**src/rtl/clock_ratio_pkg.sv**
```systemverilog
// Shared types and default parameters for the clock ratio meter.
package clock_ratio_pkg;

    typedef enum logic [1:0] {
        IDLE      = 2'd0,
        WAIT_EDGE = 2'd1,
        MEASURE   = 2'd2
    } state_t;

    localparam int DEF_SYNC_STAGES = 2;
    localparam int DEF_WIDTH       = 32;
    localparam int DEF_TIMEOUT     = 2**20;

endpackage

```
**src/rtl/sync_rise_detect.sv**
```systemverilog
// Synchronises an asynchronous level into clk_in and flags its rising edges.
module sync_rise_detect
    import clock_ratio_pkg::*;
#(
    parameter int SYNC_STAGES = DEF_SYNC_STAGES
) (
    input  logic clk_in,
    input  logic reset,
    input  logic sig_in,
    output logic level,
    output logic rise
);

    logic [SYNC_STAGES-1:0] sync_q;
    logic                   dly_q;

    always_ff @(posedge clk_in or posedge reset) begin
        if (reset) begin
            sync_q <= '0;
            dly_q  <= 1'b0;
        end else begin
            sync_q <= {sync_q[SYNC_STAGES-2:0], sig_in};
            dly_q  <= sync_q[SYNC_STAGES-1];
        end
    end

    assign level = sync_q[SYNC_STAGES-1];
    assign rise  = sync_q[SYNC_STAGES-1] & ~dly_q;

endmodule

```
**src/rtl/clock_ratio_meter.sv**
```systemverilog
// Measures period and high time of a divided clock in clk_in cycles,
// with lock detection on repeated measurements and loss-of-activity timeout.
module clock_ratio_meter
    import clock_ratio_pkg::*;
#(
    parameter int SYNC_STAGES = DEF_SYNC_STAGES,
    parameter int WIDTH       = DEF_WIDTH,
    parameter int TIMEOUT     = DEF_TIMEOUT
) (
    input  logic             clk_in,
    input  logic             reset,
    input  logic             enable,
    input  logic             sig_in,
    output logic [WIDTH-1:0] ratio,
    output logic [WIDTH-1:0] high_cnt,
    output logic             valid,
    output logic             locked,
    output logic             timeout,
    output logic [1:0]       state_dbg
);

    localparam logic [WIDTH-1:0] TMO = WIDTH'(TIMEOUT);
    localparam logic [WIDTH-1:0] ONE = WIDTH'(1);

    // valid is a one-cycle strobe with no back-pressure: ratio/high_cnt are
    // stable from that cycle until the next strobe.

    state_t           state_q, state_d;
    logic [WIDTH-1:0] per_q, per_d, hi_q, hi_d;
    logic [WIDTH-1:0] ratio_d, high_d, per_inc;
    logic             valid_d, locked_d, timeout_d;
    logic             level, rise;

    sync_rise_detect #(.SYNC_STAGES(SYNC_STAGES)) u_sync (
        .clk_in (clk_in),
        .reset  (reset),
        .sig_in (sig_in),
        .level  (level),
        .rise   (rise)
    );

    assign per_inc   = per_q + ONE;
    assign state_dbg = state_q;

    always_comb begin
        state_d   = state_q;
        per_d     = per_q;
        hi_d      = hi_q;
        ratio_d   = ratio;
        high_d    = high_cnt;
        valid_d   = 1'b0;
        locked_d  = locked;
        timeout_d = timeout;
        case (state_q)
            IDLE: begin
                per_d     = '0;
                hi_d      = '0;
                locked_d  = 1'b0;
                timeout_d = 1'b0;
                state_d   = WAIT_EDGE;
            end
            WAIT_EDGE: begin
                // First edge only opens a period; nothing to report yet.
                if (rise) begin
                    per_d     = ONE;
                    hi_d      = ONE;
                    timeout_d = 1'b0;
                    state_d   = MEASURE;
                end else if (per_q != TMO) begin
                    per_d = per_inc;
                    if (per_inc == TMO) begin
                        timeout_d = 1'b1;
                        locked_d  = 1'b0;
                    end
                end
            end
            MEASURE: begin
                if (rise) begin
                    ratio_d  = per_q;
                    high_d   = hi_q;
                    valid_d  = 1'b1;
                    locked_d = (per_q == ratio) && (hi_q == high_cnt);
                    per_d    = ONE;
                    hi_d     = ONE;
                end else if (per_inc == TMO) begin
                    per_d     = TMO;
                    timeout_d = 1'b1;
                    locked_d  = 1'b0;
                    state_d   = WAIT_EDGE;
                end else begin
                    per_d = per_inc;
                    hi_d  = hi_q + {{(WIDTH-1){1'b0}}, level};
                end
            end
            default: state_d = IDLE;
        endcase
        // Disable overrides everything, including a coincident rise.
        if (!enable) begin
            state_d   = IDLE;
            per_d     = '0;
            hi_d      = '0;
            ratio_d   = ratio;
            high_d    = high_cnt;
            valid_d   = 1'b0;
            locked_d  = 1'b0;
            timeout_d = 1'b0;
        end
    end

    always_ff @(posedge clk_in or posedge reset) begin
        if (reset) begin
            state_q  <= IDLE;
            per_q    <= '0;
            hi_q     <= '0;
            ratio    <= '0;
            high_cnt <= '0;
            valid    <= 1'b0;
            locked   <= 1'b0;
            timeout  <= 1'b0;
        end else begin
            state_q  <= state_d;
            per_q    <= per_d;
            hi_q     <= hi_d;
            ratio    <= ratio_d;
            high_cnt <= high_d;
            valid    <= valid_d;
            locked   <= locked_d;
            timeout  <= timeout_d;
        end
    end

endmodule

```
**config.mk**
```make
export PLATFORM = asap7
export DESIGN_NAME = clock_ratio_meter
export DESIGN_NICKNAME = d
export VERILOG_FILES = /design/src/rtl/clock_ratio_pkg.sv /design/src/rtl/sync_rise_detect.sv /design/src/rtl/clock_ratio_meter.sv
export SDC_FILE = /design/constraint.sdc
export NUM_CORES = 1
export LEC_CHECK = 0
export ABC_CLOCK_PERIOD_IN_PS = 320
export BUFFER_PORTS_ARGS = -buffer_cell BUFx2_ASAP7_75t_R
export CORE_MARGIN = 1
export CORE_UTILIZATION = 35
export CORNER = BC
export CTS_CLUSTER_DIAMETER = 40
export DETAILED_ROUTE_END_ITERATION = 10
export HOLD_SLACK_MARGIN = 12.0
export PLACE_DENSITY_LB_ADDON = 0.2
export SLEW_MARGIN = 0
export SYNTH_ARGS = -nofsm -noshare
export SYNTH_HDL_FRONTEND = slang
export SYNTH_SLANG_ARGS = --single-unit
```
**constraint.sdc**
```tcl
# times in ps, capacitances in fF
create_clock -name clk_in -period 320 [get_ports clk_in]
set_input_delay 80 -clock clk_in [delete_from_list [all_inputs] [get_ports clk_in]]
set_output_delay 80 -clock clk_in [all_outputs]
set_load 2 [all_outputs]
```
; ---- Yosys cells after proc, flatten, opt, wreduce, memory -nomap -nowiden
; Index checks and enable logic that the tools add are counted.
[totals]
register_bits = 136
inputBits = 4
out_inout_bits = 69
wordCells = 67
[classes]
addsub = 2
eq_ne = 14
n_mux = 31
bitwise = 2
reduce_logical = 8
[ops]
columns = cell, n
row1 = two-way mux 32 bit, 9
row2 = one-hot mux 32 bit (3 select lines), 2
row3 = == test 32 bit, 2
row4 = adder 32 x 1 -> 32 bit, 1
row5 = "adder 32 x 1 -> 32 bit, second input constant", 1
row6 = "== test 32 x 21 -> 1 bit, second input constant", 1
row7 = "!= test 32 x 21 -> 1 bit, second input constant", 1
row8 = "!= test 3 bit, second input constant", 5
row9 = AND reduction 3 bit, 5
row10 = two-way mux 1 bit, 13
row11 = two-way mux 2 bit, 4
row12 = "!= test 4 bit, second input constant", 2
row13 = one-hot mux 1 bit (3 select lines), 2
row14 = one-hot mux 2 bit (3 select lines), 1
row15 = "!= test 4 x 1 -> 1 bit, second input constant", 1
row16 = "== test 2 x 1 -> 1 bit, second input constant", 1
row17 = "== test 2 bit, second input constant", 1
row18 = zero test 2 bit, 1
row19 = AND reduction 2 bit, 1
row20 = bitwise AND 1 bit, 1
row21 = logical AND 1 bit, 1
row22 = NOT 1 bit, 1

; ---- Depth between registers and ports, before layout
; Gate-level depths: netlist of run 1.
[logic_depth]
depth_word = 7
ltp_mapped = 13
ltp_nobuf = 9

; ---- Modules after synthesis
; A second synthesis of run 1 with hierarchy kept.
[hier_totals]
hier_cells = 814
area_unflattened_um2 = 116.450
[by_module_without_submodules]
columns = mod, n_inst, cells_per_inst, area_each_um2, seq_area_each_um2
row1 = clock_ratio_meter, 1, 806, 114.963, 50.418
row2 = sync_rise_detect, 1, 8, 1.487, 1.137

; ---- Worst setup path before layout of run 1
; Ideal clock, no wire load.
[synth_path]
path_kind = register to register
start = register per_q[1]
end = register hi_q[3]
setup_ps = 14.8
arrival_ps = 337.1
t_required_ps = 305.2
setup_slack_ps = -31.9
path_stages_with_launch = 12
path_buffers = 3
period_less_slack_ps = 351.9
path_cell_list = DFFASRHQNx1 -> OR4x1 -> BUFx3 -> OR3x2 -> OR4x2 -> XNOR2x1 -> OR4x1 -> OR4x1 -> AOI21x1 -> BUFx2 -> BUFx2 -> OA211x2
[synth_between]
elab_chain_cells = 4
[synth_rtl]
columns = item, line_no
row1 = start: declaration, clock_ratio_meter.sv:29  ; logic [WIDTH-1:0] per_q, per_d, hi_q, hi_d;
row2 = start signal: assignment, clock_ratio_meter.sv:122  ; per_q <= per_d;
row3 = adder 32 x 1 -> 32 bit, clock_ratio_meter.sv:42  ; assign per_inc = per_q + ONE;
row4 = == test 32 x 21 -> 1 bit, clock_ratio_meter.sv:85  ; end else if (per_inc == TMO) begin
row5 = != test 4 bit (no line), n/a
row6 = AND reduction 3 bit (no line), n/a
row7 = end signal: assignment, clock_ratio_meter.sv:123  ; hi_q <= hi_d;
row8 = end: declaration, clock_ratio_meter.sv:29
; Every way passes these cells.
; A chain may end at the register's enable or synchronous reset.

; ---- Worst setup path after layout of run 1
[layout_path]
start = register per_q[3]
end = register hi_q[30]
; The elaborated chain is that of the path after synthesis.

==> impl_metrics.toml, run 1 <==
[critical_path]
r2r_setup_slack_ps = -15
end_kind = "flop"
r2r_cells = 10
reg2reg_to = "hi_q[30]"
required_ps = 377
setup.worst_path.class = "reg -> reg"
rr_startpoint = "per_q[3]"
worstSetupStartpoint = "per_q[3]"
crit_arrival_ps = 392
start_kind = "flop"
worstPathMaxFanout = 6

[synthesis]
seq_area_frac_synth = 0.4384
synth_top_area_share = 0.4384
synth.distinct_cells = 37
synth_area_leaders = "DFFASRHQNx1 (44%), OA21x2 (6.2%), AO21x1 (6.1%)"
netlist_instances = 842
synth.largest_area_cell = "DFFASRHQNx1"
syn_area_per_cell_um2 = 0.1397
synth_comb_area_leader = "compound AO/OA/AOI/OAI gates"
synth_compound_area_frac = 0.2448
synth_area_um2 = 117.6
yosysMostFrequentCell = "DFFASRHQNx1"
yosys.area_share.simple = 0.1745
async_flop_share = 1.000
ys.flop_type = "DFFASRHQNx1"
yosysWarnings = 1
ys_ff_latch = 136
synthXorXnorAreaFrac = 0.05877
synthTopCellsByCount = "DFFASRHQNx1 (136), INVx1 (123), AO21x1 (82)"
yosys.area_share.adder = 0

[grt]
grt_pass1_wl_um = 4978
grt_max_degree = 54
grt_pass1_vias = 8417
gr-total-overflow = 0
grt_use_total = 0.09900

[sta]
finalWorstSetupSlack_ps = -15.06
hold_viol = 0
worst_pin_slew_ps = 146.6
setup_viol = 60
fin_crit_ps = 335.1
relSlewSlack = 0.5420
fmax_mhz = 2985
grt_setup_unrepaired = "yes"
skew_ps = 5.860
fin_crit_sh = 1.047
hold_slack_ps = 27.11
drv_slew = 0

[floorplanning]
dieWidth_um = 20.33
core_um2 = 330.2
ios = 73
fp.dieH_um = 20.33
rows = 67
dieArea_um2 = 413.3
initial_core_util = 0.3561

[clock_tree]
clk_latency_ps = 66
cts_buffer_depth = 2
path_clk_slew_ps = 13
cts_root_buf = "BUFx4"
cts_max_level = 4
cts_made_buffers = 17
cts_tree = "built"
cts_sinks = 136

[layout]
finalNonFillerCells = 1282
antenna_cells = 0
layout-area-overhead-vs-synth_pct = 23.16
drive_gt1_frac = 0.3519
fin_area_um2 = 144.8
post-route-util = 0.4386
nets = 1140

[worst_hold_path]
whs_path_depth = 2
hold_start = "sig_in"
holdPathEnd = "u_sync.sync_q[0]"
hp-class = "in -> reg"

[placed_design]
dp.final_hpwl_um = 2528
postPlaceCellArea_um2 = 138.0
place_inst = 1233
place.gp.congestion = 0.5894
place_ws_ps = -18.27
io_buffer_count = 72

[route]
drtPass1Iterations = 4
ant_nets = 0
drtIter0Drc = 236
viasPerCell = 7.374
drt-total-wl_um = 3364
vias = 9454
wl_per_cell_um = 2.624
route.detailed.drc = 0

[power_and_ir_drop]
power_density_mw_per_mm2 = 18130
power.leakage_nw = 81.71
ir_worst_vdd_mv = 5.009

[flow_run]
max_cap_violations = 0

[status]
violations = "setup timing"
status = "finished with violations"
[repair_timing]
item	4_1_cts	5_1_grt
hold buffers	0	1
gates cloned	3	2
setup endpoints to repair	55	60
pin swaps	21	14
setup buffers	8	5
hold endpoints to repair	0	1
gates resized for setup	7	5
[registers in the layout (all words and copies together), names as in the netlist]
name,count
hi_q,32
high_cnt,32
locked,1
per_q,32
ratio,32
state_dbg,2
timeout,1
u_sync.dly_q,1
u_sync.sync_q,2
valid,1
[worst max-delay path by stage]
| stage | to | slack [ps] |
|---|---|---|
| finish | hi_q[30] | -15 |
| global route | hi_q[28] | -19 |
| CTS | hi_q[28] | -13 |
| detailed placement | hi_q[30] | -18 |
| global placement | hi_q[30] | -15 |
| floorplan | per_q[29] | -21 |
[through the flow]
step           setup TNS [ps]  power [W]
6_report               -467.7   0.002625
5_1_grt                -711.9   0.002711
4_1_cts                -307.4   0.002633
3_5_place_dp           -422.7   0.001986
3_3_place_gp           -256.0   0.001984
2_1_floorplan          -817.4   0.001669
[routing by layer]
metal,GRT usage,vias up,wire length [um]
M6,0,0,0
M5,0.01906,0,61
M3,0.2125,541,1762
M1,-,3374,-
M2,0.2238,5471,1268
M7,0,-,0
M4,0.02490,68,272
[critical path, stage by stage, from the launching register on]
cell and delay (ps):
DFFASRHQNx1 43, OR4x1 38, OR3x2 35, OR4x1 29, AO222x2 30, OR4x1 26, OR4x2 39, BUFx3 18
OA211x2 27, AO21x1 18, OA211x2 24
[kinds of logic (layout without fill, tap and decap cells)]
group                  Yosys count  in the layout
AO/OA/AOI/OAI                  266            266
XOR/XNOR                        43             43
buffers and inverters          179            349
flip-flops                     136            136
other                            1            136
AND/OR/NAND/NOR                217            218
[area by class of cell]
cell class | instances | area (um^2)
tie | 136 | 5.949
tap | 134 | 3.907
clock buffer | 18 | 3.601
clock inverter | 13 | 1.371
multi-input combinational | 527 | 56.47
sequential | 136 | 51.55
inverter | 123 | 5.409
fill | 1749 | 185.4
timing repair buffer | 195 | 16.56
[cells in the final DEF, fill, tap and decap left out, types with 3 or more instances in the layout]
cell type    count
AOI21x1         11
OR4x1           34
INVx5            5
NOR2x1          19
AO21x1          80
AND5x1           4
OR2x2           15
NOR3x1           3
AOI211x1         3
XOR2x2          35
INVx3            6
OR5x1           10
AO32x1           7
OR3x1           38
NAND2x1         41
DFFASRHQNx1    136
NAND2x2          3
AO221x1         13
AND2x2          13
OA21x2          72
BUFx6f          10
TIEHIx1        136
AND4x1          16
AO22x1          17
AO222x2          3
AND3x1          18
BUFx10          16
XNOR2x2          7
INVx1          122
OAI21x1         32
BUFx3          111
BUFx2           74
OA211x2         21
[power by group]
group | leakage, nW | switching [W] | total (W) | internal [W]
logic | 62.9 | 0.000549 | 0.00116 | 0.000613
registers | 14.5 | 0.000107 | 0.000822 | 0.000715
clock network | 4.31 | 0.000298 | 0.000641 | 0.000343
total | 81.7 | 0.000954 | 0.00263 | 0.00167
(Power assumes the default switching activity.)
==> inputs of run 2 (changes only) <==
--- a/config.mk
+++ b/config.mk
@@ -5,7 +5,7 @@
 export SDC_FILE = /design/constraint.sdc
 export NUM_CORES = 1
 export LEC_CHECK = 0
-export ABC_CLOCK_PERIOD_IN_PS = 320
+export ABC_CLOCK_PERIOD_IN_PS = 370
 export BUFFER_PORTS_ARGS = -buffer_cell BUFx2_ASAP7_75t_R
 export CORE_MARGIN = 1
 export CORE_UTILIZATION = 35
@@ -13,7 +13,7 @@
 export CTS_CLUSTER_DIAMETER = 40
 export DETAILED_ROUTE_END_ITERATION = 10
 export HOLD_SLACK_MARGIN = 12.0
-export PLACE_DENSITY_LB_ADDON = 0.2
+export PLACE_DENSITY = 0.57
 export SLEW_MARGIN = 0
 export SYNTH_ARGS = -nofsm -noshare
 export SYNTH_HDL_FRONTEND = slang
==> constraint.sdc (replaced) <==
# times in ps, capacitances in fF
create_clock -name clk_in -period 370 [get_ports clk_in]
set_input_delay 92.5 -clock clk_in [delete_from_list [all_inputs] [get_ports clk_in]]
set_output_delay 92.5 -clock clk_in [all_outputs]
set_load 2 [all_outputs]
==> impl_metrics.toml, run 2 (synthesis gave the netlist of run 1 again) <==
[status]
status = "completed"

[critical_path]
setup.worst_path.class = "reg -> reg"
rr_startpoint = "per_q[9]"
crit_path_max_incr_delay_ps = 44
reg2reg_to = "hi_q[23]"
path_delay_family = "simple AND/OR/NAND/NOR gates"
path_buf_inv = 1
end_kind = "flop"
cp_slowest_cell = "OR4x1"
worstPathMaxFanout = 20
crit_arrival_ps = 404
critical_path.most_common_cell = "OR4x1"
r2r_setup_slack_ps = 13
path_cells = "OR4x1 > OR2x2 > OR4x2 > XNOR2x1 > OR4x1 > OR4x1 > AOI21x1 > BUFx3 > OR3x1 > AND3x1"
required_ps = 417
r2r_cells = 10
start_kind = "flop"

[placed_design]
place.gp.congestion = 0.5947
dp.final_hpwl_um = 2443
place_inst = 1188
place_ws_ps = 22.30
io_buffer_count = 72

[route]
m4_length_um = 238
ant_nets = 0
vias = 9113
viasPerCell = 7.470
route.detailed.drc = 0
drtIter0Drc = 229
drt-total-wl_um = 3186
wl_per_cell_um = 2.611
wl_m2_um = 1239
dr_wl_m3_um = 1651
drtPass1Iterations = 4

[power_and_ir_drop]
ir_worst_vdd_mv = 4.254
clockPowerShare = 0.246
seqPwrFrac = 0.320
p_sw_w = 0.0008088
power_density_mw_per_mm2 = 16140
p_int_w = 0.001430
combinationalPowerShare = 0.434
power.leakage_nw = 72.29
switching_share = 0.3612

[clock_tree]
ctsResizeCount = 0
cts_hold_buf = 0
path_clk_slew_ps = 13
cts_sinks = 136
cts_root_buf = "BUFx4"
cts_buffer_depth = 2
cts_made_buffers = 17
clk_latency_ps = 63
cts_tree = "built"
cts_max_level = 4
cts_setup_buffers = 0

[sta]
drv_slew = 0
relSlewSlack = 0.6095
worst_pin_slew_ps = 125.0
skew_ps = 4.575
hold_viol = 0
finalWorstSetupSlack_ps = 12.82
fmax_mhz = 2800
hold_slack_ps = 28.04
fin_crit_sh = 0.9654
setup_tns_ps = 0
fin_crit_ps = 357.2
grt_setup_unrepaired = "no"
setup_viol = 0

[layout]
layout-area-overhead-vs-synth_pct = 18.02
fillers = 1773
multi_input_area_um2 = 56.21
layout_common_cells = "DFFASRHQNx1 (136), TIEHIx1 (136), INVx1 (122)"
nets = 1077
drive_gt1_frac = 0.3103
seqCellArea_um2 = 51.55
antenna_cells = 0
finalNonFillerCells = 1220

[grt]
grt_pass1_wl_um = 4701
gr-total-overflow = 0
grt_pass1_vias = 7972
grt_max_degree = 50
grt_use_total = 0.09335

[worst_hold_path]
hp-class = "in -> reg"
holdPathEnd = "u_sync.sync_q[0]"
hold_start = "sig_in"
whs_path_depth = 1

[floorplanning]
fp.dieH_um = 20.33
rows = 67
ios = 73
initial_core_util = 0.3561
dieArea_um2 = 413.3
core_um2 = 330.2
dieWidth_um = 20.33

[flow_run]
max_cap_violations = 0
[run 2: power by group through the flow]
stage                     registers, W  clock network [W]  logic [W]
after floorplan               0.000707                  0   0.000735
after global placement        0.000724                  0   0.000976
after detailed placement      0.000725                  0   0.000977
after CTS                     0.000716           0.000555   0.000979
after global routing          0.000725           0.000573    0.00102
final                         0.000716           0.000551   0.000971
[run 2: metrics by stage]
step	utilization	instance area [um^2]	power (W)
floorplan	-	123.5	0.001442
global placement	0.4050	133.7	0.001700
detailed placement	0.4050	133.7	0.001701
CTS	0.4203	138.8	0.002251
global route	0.4203	138.8	0.002313
finish	0.4203	138.8	0.002239
[run 2: final cells by class]
cell class                      instances  area share
Clock buffer                           20     0.02658
Clock inverter                         12    0.009771
Inverter                              123     0.03898
Multi-Input combinational cell        526      0.4050
Sequential cell                       136      0.3715
Tap cell                              134     0.02816
Tie cell                              136     0.04287
Timing Repair Buffer                  133     0.07712
[run 2: metal layers]
metal  track usage  up-vias  part of all wire
M1               -     3248                 -
M2          0.2186     5257              0.39
M3          0.1985      536              0.52
M4         0.01969       72             0.075
M5         0.01580        0             0.018
M6               0        0                 0
M7               0        -                 0
[run 2: worst max-delay path by stage]
stage / from / end / slack (ps) / cells after the start
2_1_floorplan: per_q[1] / hi_q[3] / 18 / 11
4_1_cts: per_q[9] / hi_q[7] / 19 / 10
3_3_place_gp: per_q[2] / hi_q[7] / 23 / 10
5_1_grt: per_q[11] / hi_q[7] / 4 / 10
6_report: per_q[9] / hi_q[23] / 13 / 10
3_5_place_dp: per_q[10] / hi_q[7] / 22 / 10
==> inputs of run 3 (changes only) <==
--- a/config.mk
+++ b/config.mk
@@ -13,7 +13,8 @@
 export CTS_CLUSTER_DIAMETER = 40
 export DETAILED_ROUTE_END_ITERATION = 10
 export HOLD_SLACK_MARGIN = 12.0
-export PLACE_DENSITY = 0.57
+export MAX_ROUTING_LAYER = M5
+export PLACE_DENSITY = 0.59
 export SLEW_MARGIN = 0
 export SYNTH_ARGS = -nofsm -noshare
 export SYNTH_HDL_FRONTEND = slang
==> impl_metrics.toml, run 3 (synthesis gave the netlist of run 1 again) <==
[layout]
antenna_cells = 0
seqCellArea_um2 = 51.55
drive_gt1_frac = 0.3093
nets = 1074
layout-area-overhead-vs-synth_pct = 18.28
fillers = 1733
multi_input_area_um2 = 56.22
finalNonFillerCells = 1217
layout_common_cells = "DFFASRHQNx1 (136), TIEHIx1 (136), INVx1 (122)"

[status]
status = "completed"

[sta]
fmax_mhz = 2794
worst_pin_slew_ps = 139.5
setup_viol = 0
grt_setup_unrepaired = "no"
relSlewSlack = 0.5641
hold_viol = 0
setup_tns_ps = 0
drv_slew = 0
skew_ps = 3.815
hold_slack_ps = 27.88
fin_crit_sh = 0.9674
fin_crit_ps = 357.9

[critical_path]
start_kind = "flop"
setup.worst_path.class = "reg -> reg"
end_kind = "flop"
required_ps = 419
worstPathMaxFanout = 23
crit_arrival_ps = 407

[power_and_ir_drop]
ir_worst_vdd_mv = 4.313
power.leakage_nw = 72.74
power_density_mw_per_mm2 = 16350
fin_total_pwr_w = 0.002274

[floorplanning]
initial_core_util = 0.3561
core_um2 = 330.2
dieWidth_um = 20.33
rows = 67
ios = 73
dieArea_um2 = 413.3
fp.dieH_um = 20.33

[clock_tree]
path_clk_slew_ps = 12
cts_root_buf = "BUFx4"
cts_made_buffers = 17
cts_setup_buffers = 0
ctsResizeCount = 0
cts_hold_buf = 0
cts_tree = "built"
cts_max_level = 4
cts_sinks = 136
clk_latency_ps = 64
cts_buffer_depth = 2

[placed_design]
dp.final_hpwl_um = 2428
place_inst = 1185
place.gp.congestion = 0.6710
io_buffer_count = 72

[flow_run]
max_cap_violations = 0

[grt]
grt_pass1_vias = 8071
grt_use_total = 0.1231
grt_pass1_wl_um = 4749
gr-total-overflow = 0
grt_max_degree = 50

[route]
wl_per_cell_um = 2.639
route.detailed.drc = 0
m4_length_um = 291
drtPass1Iterations = 4
ant_nets = 0
drt-total-wl_um = 3212
viasPerCell = 7.505
wl_m2_um = 1283
vias = 9133
dr_wl_m3_um = 1571
drtIter0Drc = 300

[worst_hold_path]
hp-class = "in -> reg"
[run 3: cell types whose count changed in the layout (fill, tap and decap cells not counted), moves of 2 or more]
cell,delta
BUFx2,-2
BUFx6f,+4
BUFx12,+3
INVx4,+4
BUFx3,-8
INVx5,-4
[run 3: stage by stage]
stage          area, um^2  utilization  worst slack, ps
6_report            139.1       0.4212            12.06
5_1_grt             139.1       0.4212            4.912
4_1_cts             139.0       0.4211            7.904
3_5_place_dp        133.7       0.4049            12.24
3_3_place_gp        133.7       0.4049            13.16
2_1_floorplan       123.5            -            18.14
[run 3: path summary, 6_finish.rpt]
kind                                         end             start  cells after the start  slack, ps
worst max-delay path                     hi_q[7]          per_q[1]                     11         12
worst min-delay path            u_sync.sync_q[0]            sig_in                      1         28
worst max register to register           hi_q[7]          per_q[1]                     11         12
worst min register to register  u_sync.sync_q[1]  u_sync.sync_q[0]                      1         31
max in group asynchronous           high_cnt[25]             reset                      3        256
min in group asynchronous           state_dbg[0]             reset                      2         52
[run 3: worst max-delay path, cell delays in order, from the launching register on]
cell	delay (ps)
DFFASRHQNx1	44
OR4x1	41
BUFx6f	21
OR3x1	24
OR4x1	27
AO222x2	29
OR4x1	26
OR4x2	42
AOI21x1	17
BUFx4f	28
OR3x1	17
AND3x1	17
[run 3: final cells by class]
| type | count | area share |
|---|---|---|
| multi-input cells | 526 | 0.4042 |
| flip-flops and latches | 136 | 0.3707 |
| repair buffers | 130 | 0.07695 |
| tie cells | 136 | 0.04277 |
| inverters | 123 | 0.03889 |
| clock buffers | 20 | 0.02925 |
| well taps | 134 | 0.02810 |
| clock inverters | 12 | 0.009120 |
[run 3: layer usage]
layer  part of all wire  track usage  up-vias
M1                    -            -     3242
M2                 0.40       0.2290     5294
M3                 0.49       0.1887      530
M4                0.091      0.02793       67
M5                0.020      0.01540        0
M6                    0            -        0
M7                    0            -        -
[run 3: where the power goes]
part | switching [W] | total, W | internal [W]
Sequential | 0.0000992 | 0.000718 | 0.000619
Clock | 0.000254 | 0.000583 | 0.000330
Combinational | 0.000458 | 0.000972 | 0.000515
Total | 0.000811 | 0.00227 | 0.00146
